--- src/rtl/dm_arbiter.sv ---
// Data-memory arbiter: zero-fills the array after reset, then grants one
// access per cycle to m0 (CPU) or m1 (debug) with round-robin priority.
module dm_arbiter #(
  parameter int DEPTH = 3072,
  parameter int AW    = 12,
  parameter int DW    = 32
) (
  input  logic          clk,
  input  logic          reset,
  input  logic          m0_req,
  input  logic          m0_we,
  input  logic [AW-1:0] m0_addr,
  input  logic [DW-1:0] m0_wdata,
  input  logic [31:0]   m0_pc,
  output logic          m0_gnt,
  output logic          m0_rvalid,
  output logic [DW-1:0] m0_rdata,
  input  logic          m1_req,
  input  logic          m1_we,
  input  logic [AW-1:0] m1_addr,
  input  logic [DW-1:0] m1_wdata,
  input  logic [31:0]   m1_pc,
  output logic          m1_gnt,
  output logic          m1_rvalid,
  output logic [DW-1:0] m1_rdata,
  output logic          mem_we,
  output logic [AW-1:0] mem_addr,
  output logic [DW-1:0] mem_wd,
  output logic [31:0]   mem_pc,
  input  logic [DW-1:0] mem_rd,
  output logic          busy
);

  typedef enum logic {CLEAR = 1'b0, SERVE = 1'b1} state_t;

  localparam logic [AW:0]   DEPTH_L   = (AW+1)'(DEPTH);
  localparam logic [AW-1:0] LAST_ADDR = AW'(DEPTH - 1);

  state_t        state_r, next_state_s;
  logic [AW-1:0] clr_addr_r;
  logic          last_r;          // port granted most recently (0 = m0, 1 = m1)
  logic          in_range0_s, in_range1_s;

  assign in_range0_s = ({1'b0, m0_addr} < DEPTH_L);
  assign in_range1_s = ({1'b0, m1_addr} < DEPTH_L);

  // Next state, round-robin grant and memory-side mux
  always_comb begin
    next_state_s = state_r;
    m0_gnt       = 1'b0;
    m1_gnt       = 1'b0;
    mem_we       = 1'b0;
    mem_addr     = '0;
    mem_wd       = '0;
    mem_pc       = 32'h0000_0000;
    busy         = 1'b1;
    if (!reset) begin
      next_state_s = CLEAR;
    end else begin
      case (state_r)
        CLEAR: begin
          mem_we   = 1'b1;
          mem_addr = clr_addr_r;
          if (clr_addr_r == LAST_ADDR) begin
            next_state_s = SERVE;
          end else begin
            next_state_s = CLEAR;
          end
        end
        SERVE: begin
          busy = 1'b0;
          if (m0_req && m1_req) begin
            m0_gnt = last_r;
            m1_gnt = ~last_r;
          end else begin
            m0_gnt = m0_req;
            m1_gnt = m1_req;
          end
          if (m0_gnt) begin
            mem_we   = m0_we & in_range0_s;
            mem_addr = m0_addr;
            mem_wd   = m0_wdata;
            mem_pc   = m0_pc;
          end else if (m1_gnt) begin
            mem_we   = m1_we & in_range1_s;
            mem_addr = m1_addr;
            mem_wd   = m1_wdata;
            mem_pc   = m1_pc;
          end else begin
            mem_we   = 1'b0;
          end
        end
        default: begin
          next_state_s = CLEAR;
        end
      endcase
    end
  end

  // State, fill pointer, priority and registered read return
  always_ff @(posedge clk) begin
    if (!reset) begin
      state_r    <= CLEAR;
      clr_addr_r <= '0;
      last_r     <= 1'b1;
      m0_rvalid  <= 1'b0;
      m1_rvalid  <= 1'b0;
      m0_rdata   <= '0;
      m1_rdata   <= '0;
    end else begin
      state_r <= next_state_s;
      if (state_r == CLEAR) begin
        clr_addr_r <= clr_addr_r + 1'b1;
      end
      if (m0_gnt) begin
        last_r <= 1'b0;
      end else if (m1_gnt) begin
        last_r <= 1'b1;
      end
      m0_rvalid <= m0_gnt & ~m0_we;
      m1_rvalid <= m1_gnt & ~m1_we;
      // out-of-range reads return zero rather than whatever the array drives
      if (m0_gnt && !m0_we) begin
        m0_rdata <= in_range0_s ? mem_rd : '0;
      end
      if (m1_gnt && !m1_we) begin
        m1_rdata <= in_range1_s ? mem_rd : '0;
      end
    end
  end

endmodule

--- config.mk ---
export PLATFORM = ihp-sg13g2
export DESIGN_NAME = dm_arbiter
export DESIGN_NICKNAME = d
export VERILOG_FILES = /design/src/rtl/dm_arbiter.sv
export SDC_FILE = /design/constraint.sdc
export NUM_CORES = 1
export LEC_CHECK = 0
export BUFFER_PORTS_ARGS = -buffer_cell sg13g2_buf_2
export CAP_MARGIN = 20
export CORE_UTILIZATION = 45
export CTS_BUF_LIST = sg13g2_buf_16
export CTS_CLUSTER_SIZE = 8
export DETAILED_ROUTE_END_ITERATION = 8
export GPL_ROUTABILITY_DRIVEN = 0
export PLACE_DENSITY = 0.83
export SLEW_MARGIN = 20
export SYNTH_ARGS = -nofsm -noshare
export SYNTH_HDL_FRONTEND = slang
export SYNTH_SLANG_ARGS = --single-unit
--- constraint.sdc ---
create_clock -name clk -period 1.2 [get_ports clk]
set_clock_uncertainty 0.1 [all_clocks]
set_input_delay 0.24 -clock clk [delete_from_list [all_inputs] [get_ports clk]]
set_output_delay 0.24 -clock clk [all_outputs]
set_load 0.005 [all_outputs]
--- ihp-sg13g2_excerpts/config.mk ---
# Excerpt of ihp-sg13g2/config.mk
# A value set with ?= is a default, which the design's own settings replace.
export DONT_USE_CELLS += \
sg13g2_lgcp_1 \
sg13g2_sighold \
sg13g2_slgcp_1 \
sg13g2_dfrbp_2
export IO_PLACER_V ?= Metal2
export IO_PLACER_H ?= Metal3
export CORE_MARGIN ?= 17.5
export PLACE_DENSITY ?= 0.65
export MIN_ROUTING_LAYER    ?= Metal2
export MAX_ROUTING_LAYER    ?= Metal5
--- ihp-sg13g2_excerpts/tech.lef ---
# Excerpt of ihp-sg13g2/lef/sg13g2_tech.lef
LAYER Metal1
  TYPE ROUTING ;
  DIRECTION HORIZONTAL ;
  PITCH 0.42 ;
  WIDTH 0.16 ;
END Metal1
LAYER Metal2
  TYPE ROUTING ;
  DIRECTION VERTICAL ;
  PITCH 0.48 ;
  WIDTH 0.20 ;
END Metal2
LAYER Metal3
  TYPE ROUTING ;
  DIRECTION HORIZONTAL ;
  PITCH 0.42 ;
  WIDTH 0.20 ;
END Metal3
LAYER Metal4
  TYPE ROUTING ;
  DIRECTION VERTICAL ;
  PITCH 0.48 ;
  WIDTH 0.20 ;
END Metal4
LAYER Metal5
  TYPE ROUTING ;
  DIRECTION HORIZONTAL ;
  PITCH 0.42 ;
  WIDTH 0.20 ;
END Metal5
# Excerpt of ihp-sg13g2/lef/sg13g2_stdcell.lef
SITE CoreSite
  CLASS CORE ;
  SIZE 0.48 BY 3.78 ;
END CoreSite
--- ihp-sg13g2_excerpts/setRC.tcl ---
# Excerpt of ihp-sg13g2/setRC.tcl
# kohm/um and pF/um, for estimates until the routed wires are extracted.
set_layer_rc -layer Metal2 -resistance 2.53519E-03 -capacitance 1.69121E-04
set_layer_rc -layer Metal3 -resistance 1.54329E-03 -capacitance 1.82832E-04
set_layer_rc -layer Metal4 -resistance 6.31424E-04 -capacitance 1.66454E-04
set_layer_rc -layer Metal5 -resistance 6.84051E-04 -capacitance 8.57431E-05
set_wire_rc -signal -resistance 2.07259E-03 -capacitance 1.73072E-04
set_wire_rc -clock -resistance 2.48603E-03 -capacitance 1.44812E-04
--- ihp-sg13g2_excerpts/cells.lib ---
/* Parts of the Liberty data used for synthesis and timing (excerpt, values as in the source).
   Cells: for some kinds of gate, the type with the most instances after synthesis of run 1. It also
   covers part of the worst setup path after layout of run 1. Delay tables are given for some arcs
   of that path, cut to the rows and columns near its slews and loads. Where several tables fit an
   arc's edges, the slowest sets its delay; tables that set no delay on this path are left out.
   Other cells, attributes and tables are omitted. */
/* ihp-sg13g2/lib/sg13g2_stdcell_typ_1p20V_25C.lib */
library (sg13g2_stdcell_typ_1p20V_25C) {
  delay_model : table_lookup;
  capacitive_load_unit (1,pf);
  leakage_power_unit : "1pW";
  time_unit : "1ns";
  voltage_unit : "1V";
  nom_temperature : 25;
  nom_voltage : 1.2;
  operating_conditions (sg13g2_stdcell_typ_1p20V_25C) {
    process : 1;
    temperature : 25;
    voltage : 1.2;
  }
  lu_table_template (TIMING_DELAY_7x7ds1) {
    variable_1 : input_net_transition;
    variable_2 : total_output_net_capacitance;
  }
  cell (sg13g2_a22oi_1) {
    area : 10.8486;
    cell_leakage_power : 138.865;
    pin (Y) {
      direction : "output";
      function : "!((A1*A2)+(B1*B2))";
      timing () {
        related_pin : "A2";
        timing_sense : negative_unate;
        timing_type : combinational;
        when : "(A1 * B1)";
        cell_fall (TIMING_DELAY_7x7ds1) {
          index_1 ("0.0186, 0.0966, 0.174");
          index_2 ("0.001, 0.0234");
          values ( \
            "0.0483823, 0.143352", \
            "0.0785711, 0.180684", \
            "0.0991092, 0.213344" \
          );
        }
      }
    }
    pin (A1) {
      direction : "input";
      capacitance : 0.00310361;
    }
    pin (A2) {
      direction : "input";
      capacitance : 0.00309569;
    }
    pin (B1) {
      direction : "input";
      capacitance : 0.00303787;
    }
    pin (B2) {
      direction : "input";
      capacitance : 0.00301539;
    }
  }
  cell (sg13g2_and2_1) {
    area : 9.072;
    pin (X) {
      direction : "output";
      function : "(A*B)";
      timing () {
        related_pin : "A";
        timing_sense : positive_unate;
        timing_type : combinational;
        cell_fall (TIMING_DELAY_7x7ds1) {
          index_1 ("0.0186, 0.0966");
          index_2 ("0.001, 0.0234, 0.039");
          values ( \
            "0.0563805, 0.112298, 0.147222", \
            "0.0899375, 0.147249, 0.182314" \
          );
        }
      }
    }
    pin (A) {
      direction : "input";
      capacitance : 0.00254256;
    }
    pin (B) {
      direction : "input";
      capacitance : 0.00253612;
    }
  }
  cell (sg13g2_buf_2) {
    area : 9.072;
    pin (X) {
      direction : "output";
      function : "A";
      timing () {
        related_pin : "A";
        timing_sense : positive_unate;
        timing_type : combinational;
        cell_rise (TIMING_DELAY_7x7ds1) {
          index_1 ("0.0186, 0.0966, 0.174");
          index_2 ("0.001, 0.0468");
          values ( \
            "0.0560683, 0.126202", \
            "0.0935084, 0.164723", \
            "0.117733, 0.190429" \
          );
        }
      }
    }
    pin (A) {
      direction : "input";
      capacitance : 0.00261926;
    }
  }
  cell (sg13g2_dfrbpq_1) {
    area : 48.9888;
    cell_leakage_power : 510.516;
    pin (Q) {
      direction : "output";
      function : "IQ";
    }
    pin (CLK) {
      direction : "input";
      capacitance : 0.00276968;
    }
    pin (D) {
      direction : "input";
      capacitance : 0.00141962;
    }
    pin (RESET_B) {
      direction : "input";
      capacitance : 0.00508666;
    }
    ff (IQ,IQN) {
      clear : "RESET_B'";
      clocked_on : "CLK";
      next_state : "D";
    }
  }
  cell (sg13g2_dfrbpq_2) {
    area : 50.8032;
    pin (Q) {
      direction : "output";
      function : "IQ";
      timing () {
        related_pin : "CLK";
        timing_sense : non_unate;
        timing_type : rising_edge;
        cell_fall (TIMING_DELAY_7x7ds1) {
          index_1 ("0.0186, 0.0966");
          index_2 ("0.001, 0.0468");
          values ( \
            "0.166796, 0.229169", \
            "0.204373, 0.266674" \
          );
        }
      }
    }
    pin (CLK) {
      direction : "input";
      capacitance : 0.00277906;
    }
    pin (D) {
      direction : "input";
      capacitance : 0.00142328;
    }
    pin (RESET_B) {
      direction : "input";
      capacitance : 0.00513072;
    }
    ff (IQ,IQN) {
      clear : "RESET_B'";
      clocked_on : "CLK";
      next_state : "D";
    }
  }
  cell (sg13g2_inv_1) {
    area : 5.4432;
    cell_leakage_power : 63.0032;
    pin (Y) {
      direction : "output";
      function : "!(A)";
      timing () {
        related_pin : "A";
        timing_sense : negative_unate;
        timing_type : combinational;
        cell_rise (TIMING_DELAY_7x7ds1) {
          index_1 ("0.0186, 0.0966, 0.174");
          index_2 ("0.001, 0.0234");
          values ( \
            "0.0205647, 0.0848969", \
            "0.0398334, 0.127379", \
            "0.0494593, 0.16103" \
          );
        }
      }
    }
    pin (A) {
      direction : "input";
      capacitance : 0.00286745;
    }
  }
  cell (sg13g2_nand2_1) {
    area : 7.2576;
    cell_leakage_power : 81.2456;
    pin (Y) {
      direction : "output";
      function : "!(A*B)";
    }
    pin (A) {
      direction : "input";
      capacitance : 0.00288593;
    }
    pin (B) {
      direction : "input";
      capacitance : 0.00297812;
    }
  }
  cell (sg13g2_nor3_2) {
    area : 16.3296;
    pin (Y) {
      direction : "output";
      function : "!(A+B+C)";
      timing () {
        related_pin : "B";
        timing_sense : negative_unate;
        timing_type : combinational;
        cell_rise (TIMING_DELAY_7x7ds1) {
          index_1 ("0.0186, 0.0966");
          index_2 ("0.001, 0.0468");
          values ( \
            "0.0646975, 0.269395", \
            "0.0892436, 0.298488" \
          );
        }
      }
    }
    pin (A) {
      direction : "input";
      capacitance : 0.00575969;
    }
    pin (B) {
      direction : "input";
      capacitance : 0.0057518;
    }
    pin (C) {
      direction : "input";
      capacitance : 0.00557185;
    }
  }
  cell (sg13g2_o21ai_1) {
    area : 9.072;
    cell_leakage_power : 126.64;
    pin (Y) {
      direction : "output";
      function : "!((A1+A2)*B1)";
    }
    pin (A1) {
      direction : "input";
      capacitance : 0.00337155;
    }
    pin (A2) {
      direction : "input";
      capacitance : 0.0033406;
    }
    pin (B1) {
      direction : "input";
      capacitance : 0.00320963;
    }
  }
}
# Use of the excerpt's cells after synthesis of run 1
[synth_cell_usage]
columns = ["cell_type", "n", "total_area_um2"]
rows = [
  ["dfrbpq_1", 80, 3919.1],
  ["a22oi_1", 76, 824.5],
  ["o21ai_1", 75, 680.4],
  ["nand2_1", 75, 544.3],
  ["inv_1", 73, 397.4],
  ["buf_2", 17, 154.2],
  ["and2_1", 3, 27.2],
  ["other types (17)", 161, 1687.4],
  ["all cells", 560, 8234.5],
]

# Slew, load and delay along the final worst setup path of run 1
# Extracted parasitics: loads include the wires, and delays are computed at the effective capacitance, not at the whole load.
[layout_path_start]
kind = "register -> output"
launch_clk_at_ns = 0.2082
[layout_path_arcs]
columns = ["cell_type", "pins", "edges", "input_wire_delay_ns", "input_slew_ns", "fanout", "output_load_pF", "cell_delay_ns"]
rows = [
  ["dfrbpq_2", "CLK to Q", "rise to fall", 0.0000, 0.0234, 3, 0.0204, 0.1954],
  ["and2_1", "A to X", "fall to fall", 0.0004, 0.0439, 2, 0.0118, 0.0944],
  ["nor3_2", "B to Y", "fall to rise", 0.0001, 0.0459, 2, 0.0155, 0.1385],
  ["buf_2", "A to X", "rise to rise", 0.0001, 0.1330, 5, 0.0356, 0.1590],
  ["buf_2", "A to X", "rise to rise", 0.0004, 0.0834, 3, 0.0168, 0.1115],
  ["a22oi_1", "A2 to Y", "rise to fall", 0.0001, 0.0461, 1, 0.0175, 0.1307],
  ["inv_1", "A to Y", "fall to rise", 0.0005, 0.1219, 1, 0.0094, 0.0788],
  ["buf_2", "A to X", "rise to rise", 0.0002, 0.0630, 1, 0.0139, 0.0971],
]
[layout_path_end]
arrival_time_ns = 1.2158
required_ns = 0.8600
slack_ns = -0.3558

==> run metrics, run 1 <==
outcome=complete, but fails checks; failing checks=max-fanout violations, negative setup slack; cts bufs inserted=17; clk sink count=80; Slew headroom=91.14%; Logic pwr share=6.0%; Die ar.=29000 um^2; Worst Path Buf+Inv=4; crit start category=register; DIE WIDTH=170.3 um; row count=35; Seq. cell area=3923 um^2; placed instance area=12580 um^2; Sw Share=15.17%; quantity of I/O buffers inserted on ports=335; Yosys cell types=24; Synth area leaders=dfrbpq_1 48%, a22oi_1 10%, o21ai_1 8.3%, nand3_1 7.2%, nand2_1 6.6%; All-Layer GR Usage=13.74%; CTS tree=built; Peak VDD IR=11.77 mV; I/O Pins=336; Initial Util=46.16%; final setup fails=142; Final Cell Area=14880 um^2; fillers=611; final worst setup slack=-0.3558 ns; global-route wire length before repair=43460 um; Worst-Skew Late Latency=0.21 ns; Top Metal Used=Metal5; pins over their fanout limit=1; multi-input logic area=3362 um^2; initial DRC count=589; worst path cell trace=and2_1 > nor3_2 > buf_2 > buf_2 > a22oi_1 > inv_1 > buf_2; total congestion overflow=0; Area Overhead vs Synth=80.64%; Clk pwr share=41.6%; Worst Path Class, Setup=register to output pin; Fin. Hold Viols=0; #FFs+latches synth=80; DR vias=6063; CP max stage cell=dfrbpq_2; arrival time at the worst endpoint=1.22 ns; Crit. End Element=output pin; DRC=0; Metal4 wire len=2579 um; ratio of cells with drive above 1 in the final layout=42.42%; Max Slew Vio Count=0; Seq pwr share=52.4%; Tap Cells=0; crit-path max FO=5; Synth Warn #=1; top-area cell type share of the netlist area=47.59%; Crit path max-delay family=buffers and inverters; Critical Path RT=0.86 ns; vias in the first global route=5702; fin crit period=1.556 ns; P_leak=367.9 nW; core box area=17840 um^2; Slew @ Worst Pin=0.2223 ns; P per Cell Area=464.6 nW/um^2; Post-CTS Hold Buffers=0; # diodes=0; fmax=642.7 MHz; Post-Place Cells=1039; switching pwr=1.048 mW; clock tree buffer depth=2; Int Pwr=5.864 mW; vias per cell=5.640; initial antenna violation count=0; DP HPWL=24700 um; sequential share of the synthesized area=47.59%; length of routed wiring on Metal2=16420 um; synthesized area=8237 um^2; Syn Area/Cell=14.71 um^2; Routed WL=33420 um; nets=1267; Post-Layout Cell Count=1075; max-capacitance violation count=0; Reg clk slew, reported paths=0.02 ns; cells after synthesis=560; H-tree depth=4; DRT Pass-1 Iters=4; Yosys top cell by area=dfrbpq_1; RSZ-0062 raised after global routing=true; HP Class=input pin to register; Routed WL per cell=31.09 um; DR WL Metal3=14420 um; CTS Root Cell=buf_16; CP max stage delay=0.20 ns; largest net degree at the start of global routing=17; DIE HEIGHT=170.3 um; ANT nets after route=0; cell repeated most along the worst path=buf_2; final period utilization=129.7%
==> final timing paths <==
| check | startpoint | end | cells after the start | slack, ns |
|---|---|---|---|---|
| worst max register to register | last_r | m0_rdata[2] | 10 | -0.14 |
| worst min register to register | m0_rdata[27] | m0_rdata[27] | 2 | 0.19 |
| worst min-delay path | mem_rd[17] | m1_rdata[17] | 3 | 0.1 |
| worst max-delay path | last_r | mem_wd[2] | 7 | -0.36 |
==> Yosys cell counts (all sizes together) <==
library cell / number
buf: 52
nor4: 7
dfrbpq: 80
nor3: 7
nand2: 76
and2: 3
nor2b: 3
xnor2: 9
a22oi: 76
tiehi: 1
inv: 73
nor2: 16
xor2: 1
a21oi: 10
nand2b: 2
a221oi: 1
nand4: 3
nand3: 65
o21ai: 75
==> flip-flops by register name, indices dropped and copies added, names as in the netlist <==
signal      flops
m0_rdata       32
state_r         1
m1_rdata       32
m1_rvalid       1
clr_addr_r     12
m0_rvalid       1
last_r          1
==> power by group through the flow <==
stage | Clock [mW] | Combinational [mW] | Sequential [mW]
2_1_floorplan | 0 | 0.101 | 3.65
3_3_place_gp | 0 | 0.367 | 3.65
3_5_place_dp | 0 | 0.373 | 3.65
4_1_cts | 2.88 | 0.383 | 3.62
5_1_grt | 3.00 | 0.441 | 3.62
6_report | 2.88 | 0.413 | 3.62
==> layer usage <==
layer   GRT usage, %  up-vias
Metal3         21.41      346
Metal4        0.5975        2
Metal5             0        -
Metal1             -     2949
Metal2         34.40     2766
==> per-stage QoR <==
stage | utilization, % | power [mW] | hold WS, ns | setup WS [ns] | setup TNS, ns
2_1_floorplan | - | 3.753 | 0.1798 | 0.002643 | 0
3_3_place_gp | 70.50 | 4.016 | 0.1813 | -0.2156 | -17.43
3_5_place_dp | 70.50 | 4.023 | 0.1872 | -0.2271 | -19.85
4_1_cts | 79.08 | 6.885 | 0.07813 | -0.2389 | -17.30
5_1_grt | 83.39 | 7.058 | 0.07326 | -0.4131 | -33.56
6_report | 83.39 | 6.913 | 0.09926 | -0.3558 | -25.63
==> cell families (layout without fill, tap and decap cells) <==
kind of cell              count (synthesis)  in the layout  synth area share [%]
and+or+nand+nor                         182            182                 18.68
AOI/OAI and AO/OA                       162            162                 19.55
buffers and inverters                   125            561                 12.32
DFF                                      80             80                 47.59
xor gates and xnor gates                 10             10                 1.763
other                                     1             80               0.08814
==> worst register-to-register path, stage delays in order (launching register included) <==
cell,delay (ns)
dfrbpq_2,0.20
buf_1,0.10
nor2b_2,0.05
buf_2,0.09
buf_1,0.07
nor4_2,0.12
buf_8,0.15
buf_1,0.11
buf_8,0.08
nand3_1,0.08
o21ai_1,0.05
==> placed cells by master (no fill, tap or decap), types with 9 or more instances in the layout <==
master | Yosys | final
tiehi | 1 | 80
buf_8 | 11 | 36
inv_1 | 73 | 73
o21ai_1 | 75 | 75
nor2_1 | 16 | 14
buf_2 | 17 | 355
dfrbpq_1 | 80 | 78
a22oi_1 | 76 | 76
a21oi_1 | 10 | 10
nand2_1 | 75 | 75
xnor2_1 | 9 | 9
nand3_1 | 65 | 65
buf_1 | 20 | 47
buf_16 | 0 | 48
==> area by class of cell <==
cell class / count / area share (%)
clock buffers: 17 / 5.182
inverters: 73 / 2.670
multi-input cells: 354 / 22.59
flip-flops and latches: 80 / 26.36
tie cells: 80 / 3.902
repair buffers: 471 / 39.29
==> what timing repair did <==
item                                    in CTS  in global routing
endpoints found under the setup margin     116                149
setup buffers                                8                 13
gates resized for setup                     71                 60
pin swaps                                   83                 65
(Power assumes the default switching activity.)
==> run 2: changes to the inputs <==
CTS_BUF_LIST = sg13g2_buf_2   (was sg13g2_buf_16)
RECOVER_POWER = 25   (was unset)
==> run metrics, run 2 (synthesized netlist as in run 1, its figures left out) <==
Fin. Hold Viols=0 (unchanged); Post-Layout Cell Count=1102 (+2.5%); most frequent cells in the layout=355 x buf_2, 80 x tiehi, 78 x dfrbpq_1; length of routed wiring on Metal2=15820 um (-3.6%); DIE WIDTH=170.3 um (unchanged); failing checks=max-fanout violations, negative setup slack; Worst Path Class, Setup=register to output pin; dpl ws=-0.2271 ns (unchanged); DP HPWL=24700 um (unchanged); Metal4 wire len=2629 um (+1.9%); CTS tree=built; Tap Cells=0 (unchanged); cts bufs inserted=17 (unchanged); initial DRC count=522 (-11%); arrival time at the worst endpoint=1.35 ns (+0.13 ns); crit start category=register; nets=1294 (+2.1%); clk sink count=80 (unchanged); Slew @ Worst Pin=0.2154 ns (-0.006818 ns); global-route wire length before repair=44340 um (+2.0%); Worst-Skew Late Latency=0.33 ns (+0.12 ns); fmax=591.3 MHz (-8.0%); Area Overhead vs Synth=74.54%; switching pwr=0.7519 mW (-28%); Reg clk slew, reported paths=0.06 ns (+0.04 ns); max-capacitance violation count=0 (unchanged); clock tree buffer depth=2 (unchanged); Critical Path RT=0.86 ns (about the same); P per Cell Area=338.6 nW/um^2 (-27%); Peak VDD IR=12.77 mV (+8.5%); final period utilization=140.9% (+11 points); vias per cell=5.583 (-1.0%); final worst setup slack=-0.4912 ns (-0.1354 ns); initial antenna violation count=0 (unchanged); Post-Place Cells=1039 (unchanged); RR Startpoint=state_r; Seq. cell area=3923 um^2 (unchanged); RSZ-0062 raised after global routing=true; Die ar.=29000 um^2 (unchanged); I/O Pins=336 (unchanged); DR vias=6153 (+1.5%); DIE HEIGHT=170.3 um (unchanged); Max Slew Vio Count=0 (unchanged); largest net degree at the start of global routing=17 (unchanged); ANT nets after route=0 (unchanged); row count=35 (unchanged); Initial Util=46.16% (unchanged); Routed WL=32620 um (-2.4%); DRC=0 (unchanged); fillers=673 (+10%); Int Pwr=4.116 mW (-30%); commonest non-fill, non-tap cell in the layout=buf_2; DRT Pass-1 Iters=5 (+1); # diodes=0 (unchanged); core box area=17840 um^2 (unchanged); H-tree depth=4 (unchanged); crit path from=state_r; fin crit period=1.691 ns (+0.1354 ns); quantity of I/O buffers inserted on ports=335 (unchanged); total congestion overflow=0 (unchanged); P_leak=373.0 nW (+1.4%); HP Class=register to register; Crit. End Element=output pin; vias in the first global route=5874 (+3.0%); crit-path max FO=8 (+3); multi-input logic area=3366 um^2 (+0.11%); CTS Root Cell=buf_2; final setup fails=144 (+1.4%); HP Start=m0_rdata[27]; Clk pwr share=16.6% (-25 points); All-Layer GR Usage=13.97% (+0.23 points); Slew headroom=91.41% (+0.27 points); pins over their fanout limit=1 (unchanged); Routed WL per cell=29.60 um (-4.8%); Final Util=80.57% (-2.8 points); setup TNS=-37.67 ns (-12.04 ns); outcome=complete, but fails checks; Logic pwr share=9.7% (+3.7 points); Sw Share=15.44% (+0.28 points); ratio of cells with drive above 1 in the final layout=38.93% (-3.5 points); DR WL Metal3=14150 um (-1.9%); Seq pwr share=73.6% (+21 points); Top Registers=m0_rdata (32), m1_rdata (32), clr_addr_r (12)
[run 2: cell types whose count changed in the layout (fill, tap and decap cells not counted)]
cell and delta:
buf_8 -2, dlygate4sd3_1 +32, buf_4 -1, nand2_1 -1
buf_16 -25, buf_1 +23, nand2_2 +1
[run 2: timing repair]
item	4_1_cts	5_1_grt
resized for setup	62	33
setup buffers	9	7
hold endpoints to repair	57	0
pin swaps	72	58
hold buffers	32	0
cloned	0	0
setup endpoints to repair	122	153
[run 2: final cells by class]
| class | count | share of cell area, % |
|---|---|---|
| clock buffer | 17 | 1.073 |
| sequential | 80 | 27.28 |
| multi-input combinational | 354 | 23.41 |
| tie | 80 | 4.038 |
| timing repair buffer | 498 | 41.43 |
| inverter | 73 | 2.764 |
[run 2: power by group through the flow]
stage / registers (mW) / clock network, mW / logic (mW)
floorplan: 3.65 / 0 / 0.101
global placement: 3.65 / 0 / 0.367
detailed placement: 3.65 / 0 / 0.373
CTS: 3.58 / 0.833 / 0.446
global route: 3.57 / 0.944 / 0.506
finish: 3.58 / 0.810 / 0.474
[run 2: critical path: stages (launching register included)]
cell      delay [ns]
dfrbpq_2        0.20
nand2_2         0.11
nor3_2          0.20
buf_8           0.15
buf_16          0.09
buf_8           0.07
a22oi_1         0.08
inv_1           0.05
buf_2           0.08
[run 2: path summary, 6_finish.rpt]
path                       end  slack (ns)  cells after the start
hold reg to reg   m0_rdata[27]        0.20                      2
setup reg to reg   m1_rdata[8]       -0.15                      8
hold / removal    m0_rdata[27]        0.20                      2
setup / recovery    mem_pc[24]       -0.49                      8
[run 2: stage by stage]
step | area (um^2) | power (mW) | hold slack [ns]
after global placement | 12580 | 4.016 | 0.1813
after detailed placement | 12580 | 4.023 | 0.1872
after global routing | 14380 | 5.024 | 0.1715
final | 14380 | 4.868 | 0.1970
after CTS | 13890 | 4.861 | 0.2022
after floorplan | 8811 | 3.753 | 0.1798
[run 2: routing by layer]
metal	track usage, %	share of wire, %	vias to the layer above
Metal5	0	0.067	-
Metal4	0.5818	8.1	6
Metal3	21.82	43	378
Metal2	34.92	48	2783
Metal1	-	-	2986
==> run 3: changes to the inputs <==
CORE_UTILIZATION = 41   (was 45)
CTS_CLUSTER_DIAMETER = 80   (was unset)
PLACE_DENSITY = 0.8   (was 0.83)
clock period = 1.5 ns   (was 1.2 ns; I/O delays follow)
==> run metrics, run 3 (synthesized netlist as in run 1, its figures left out) <==
outcome=complete, but fails checks; failing checks=max-fanout violations, negative setup slack; Max Slew Vio Count=0 (unchanged); HP Start=mem_rd[29]; most frequent cells in the layout=361 x buf_2, 80 x tiehi, 78 x dfrbpq_1; Peak VDD IR=7.998 mV (-37%); Area Overhead vs Synth=57.93%; fmax=616.4 MHz; commonest non-fill, non-tap cell in the layout=buf_2; vias in the first global route=5635 (-4.1%); ratio of cells with drive above 1 in the final layout=39.64% (+0.71 points); row count=37 (+5.7%); fin crit period=1.622 ns; core box area=19740 um^2 (+11%); Final Util=65.91% (-15 points); Int Pwr=3.246 mW (-21%); DRC=0 (unchanged); DIE WIDTH=176.7 um (+3.8%); Seq pwr share=74.7% (+1.1 points); Sw Share=15.52% (+0.073 points); Reg clk slew, reported paths=0.07 ns (about the same); final setup fails=67 (-53%); DP HPWL=23330 um (-5.6%); Critical Path RT=1.10 ns (+0.24 ns); Worst Path Class, Setup=register to output pin; Routed WL=27620 um (-15%); final period utilization=108.2%; arrival time at the worst endpoint=1.22 ns (-0.13 ns); Post-Place Cells=1022 (-1.6%); P per Cell Area=295.4 nW/um^2 (-13%); Fin. Hold Viols=0 (unchanged); Post-Layout Cell Count=1047 (-5.0%); Crit. End Element=output pin; RR Startpoint=state_r; # diodes=0 (unchanged); cts bufs inserted=17 (unchanged); DRT Pass-1 Iters=4 (-1); H-tree depth=4 (unchanged); vias per cell=5.232 (-6.3%); crit-path max FO=6 (-2); pins over their fanout limit=1 (unchanged); All-Layer GR Usage=11.46% (-2.5 points); ANT nets after route=0 (unchanged); Initial Util=41.74% (-4.4 points); switching pwr=0.5963 mW (-21%); largest net degree at the start of global routing=17 (unchanged); Slew @ Worst Pin=0.2860 ns (+0.07056 ns); CTS Root Cell=buf_2; CTS tree=built; DIE HEIGHT=176.7 um (+3.8%); Die ar.=31240 um^2 (+7.7%); RSZ-0062 raised after global routing=true; initial antenna violation count=0 (unchanged); clk sink count=80 (unchanged); Slew headroom=88.59% (-2.8 points); Top Registers=m0_rdata (32), m1_rdata (32), clr_addr_r (12); crit start category=register; Tap Cells=0 (unchanged); DR vias=5478 (-11%); Clk pwr share=17.2% (+0.6 points); Logic pwr share=8.1% (-1.6 points); crit path from=last_r; total congestion overflow=0 (unchanged); clock tree buffer depth=2 (unchanged); global-route wire length before repair=39920 um (-10%); Routed WL per cell=26.38 um (-11%); max-capacitance violation count=0 (unchanged); HP Class=input pin to register; initial DRC count=352 (-33%); nets=1239 (-4.3%); I/O Pins=336 (unchanged); quantity of I/O buffers inserted on ports=335 (unchanged); Worst-Skew Late Latency=0.32 ns (about the same); final worst setup slack=-0.1224 ns (+0.3688 ns); P_leak=517.1 nW (+39%)
[run 3: cell type report]
type,instances,area [um^2]
clock buffer,17,154.2
inverter,73,397.4
fill,1030,6728
timing repair buffer,443,4623
sequential,80,3923
multi-input combinational,354,3331
tie,80,580.6
[run 3: layer usage]
metal | routed length [um] | track usage (%) | vias up
Metal4 | 1101 | 0.3911 | 0
Metal2 | 13910 | 27.74 | 2421
Metal3 | 12610 | 18.69 | 183
Metal5 | 0 | 0 | -
Metal1 | - | - | 2874
[run 3: path summary, 6_finish.rpt]
path | slack, ns | cells after the start | endpoint
worst max-delay path | -0.12 | 8 | mem_wd[3]
worst min-delay path | 0.05 | 3 | m0_rdata[29]
worst max register to register | 0.20 | 8 | m0_rdata[24]
worst min register to register | 0.20 | 2 | m1_rdata[11]
[run 3: critical path, stage by stage, from the launching register on]
cell,delay (ns)
dfrbpq_2,0.21
and2_2,0.11
nor3_2,0.10
buf_8,0.12
buf_8,0.09
buf_16,0.07
a22oi_1,0.08
inv_1,0.04
buf_2,0.08
[run 3: repair_timing]
action,CTS,global route
pin swaps,37,35
resized for setup,42,12
gates cloned,0,0
setup endpoints to repair,77,79
endpoints found under the hold margin,0,2
setup buffers,5,1
hold buffers,0,2
[run 3: power groups by stage]
stage	registers [mW]	clock network [mW]	logic, mW
global placement	2.92	0	0.287
CTS	2.87	0.683	0.300
global route	2.86	0.762	0.339
detailed placement	2.92	0	0.293
finish	2.87	0.663	0.311
floorplan	2.92	0	0.0810
[run 3: per-stage QoR]
stage | setup TNS (ns) | power (mW) | setup WS [ns] | hold WS (ns) | instance area [um^2]
after detailed placement | -0.1086 | 3.216 | -0.02266 | 0.1858 | 12320
final | -5.519 | 3.843 | -0.1224 | 0.04609 | 13010
after global routing | -14.47 | 3.963 | -0.2380 | 0.0007857 | 13010
after CTS | -6.525 | 3.851 | -0.1317 | 0.02320 | 12840
after global placement | 0 | 3.210 | 0.01563 | 0.1829 | 12320
after floorplan | 0 | 3.002 | 0.1770 | 0.1798 | 8811
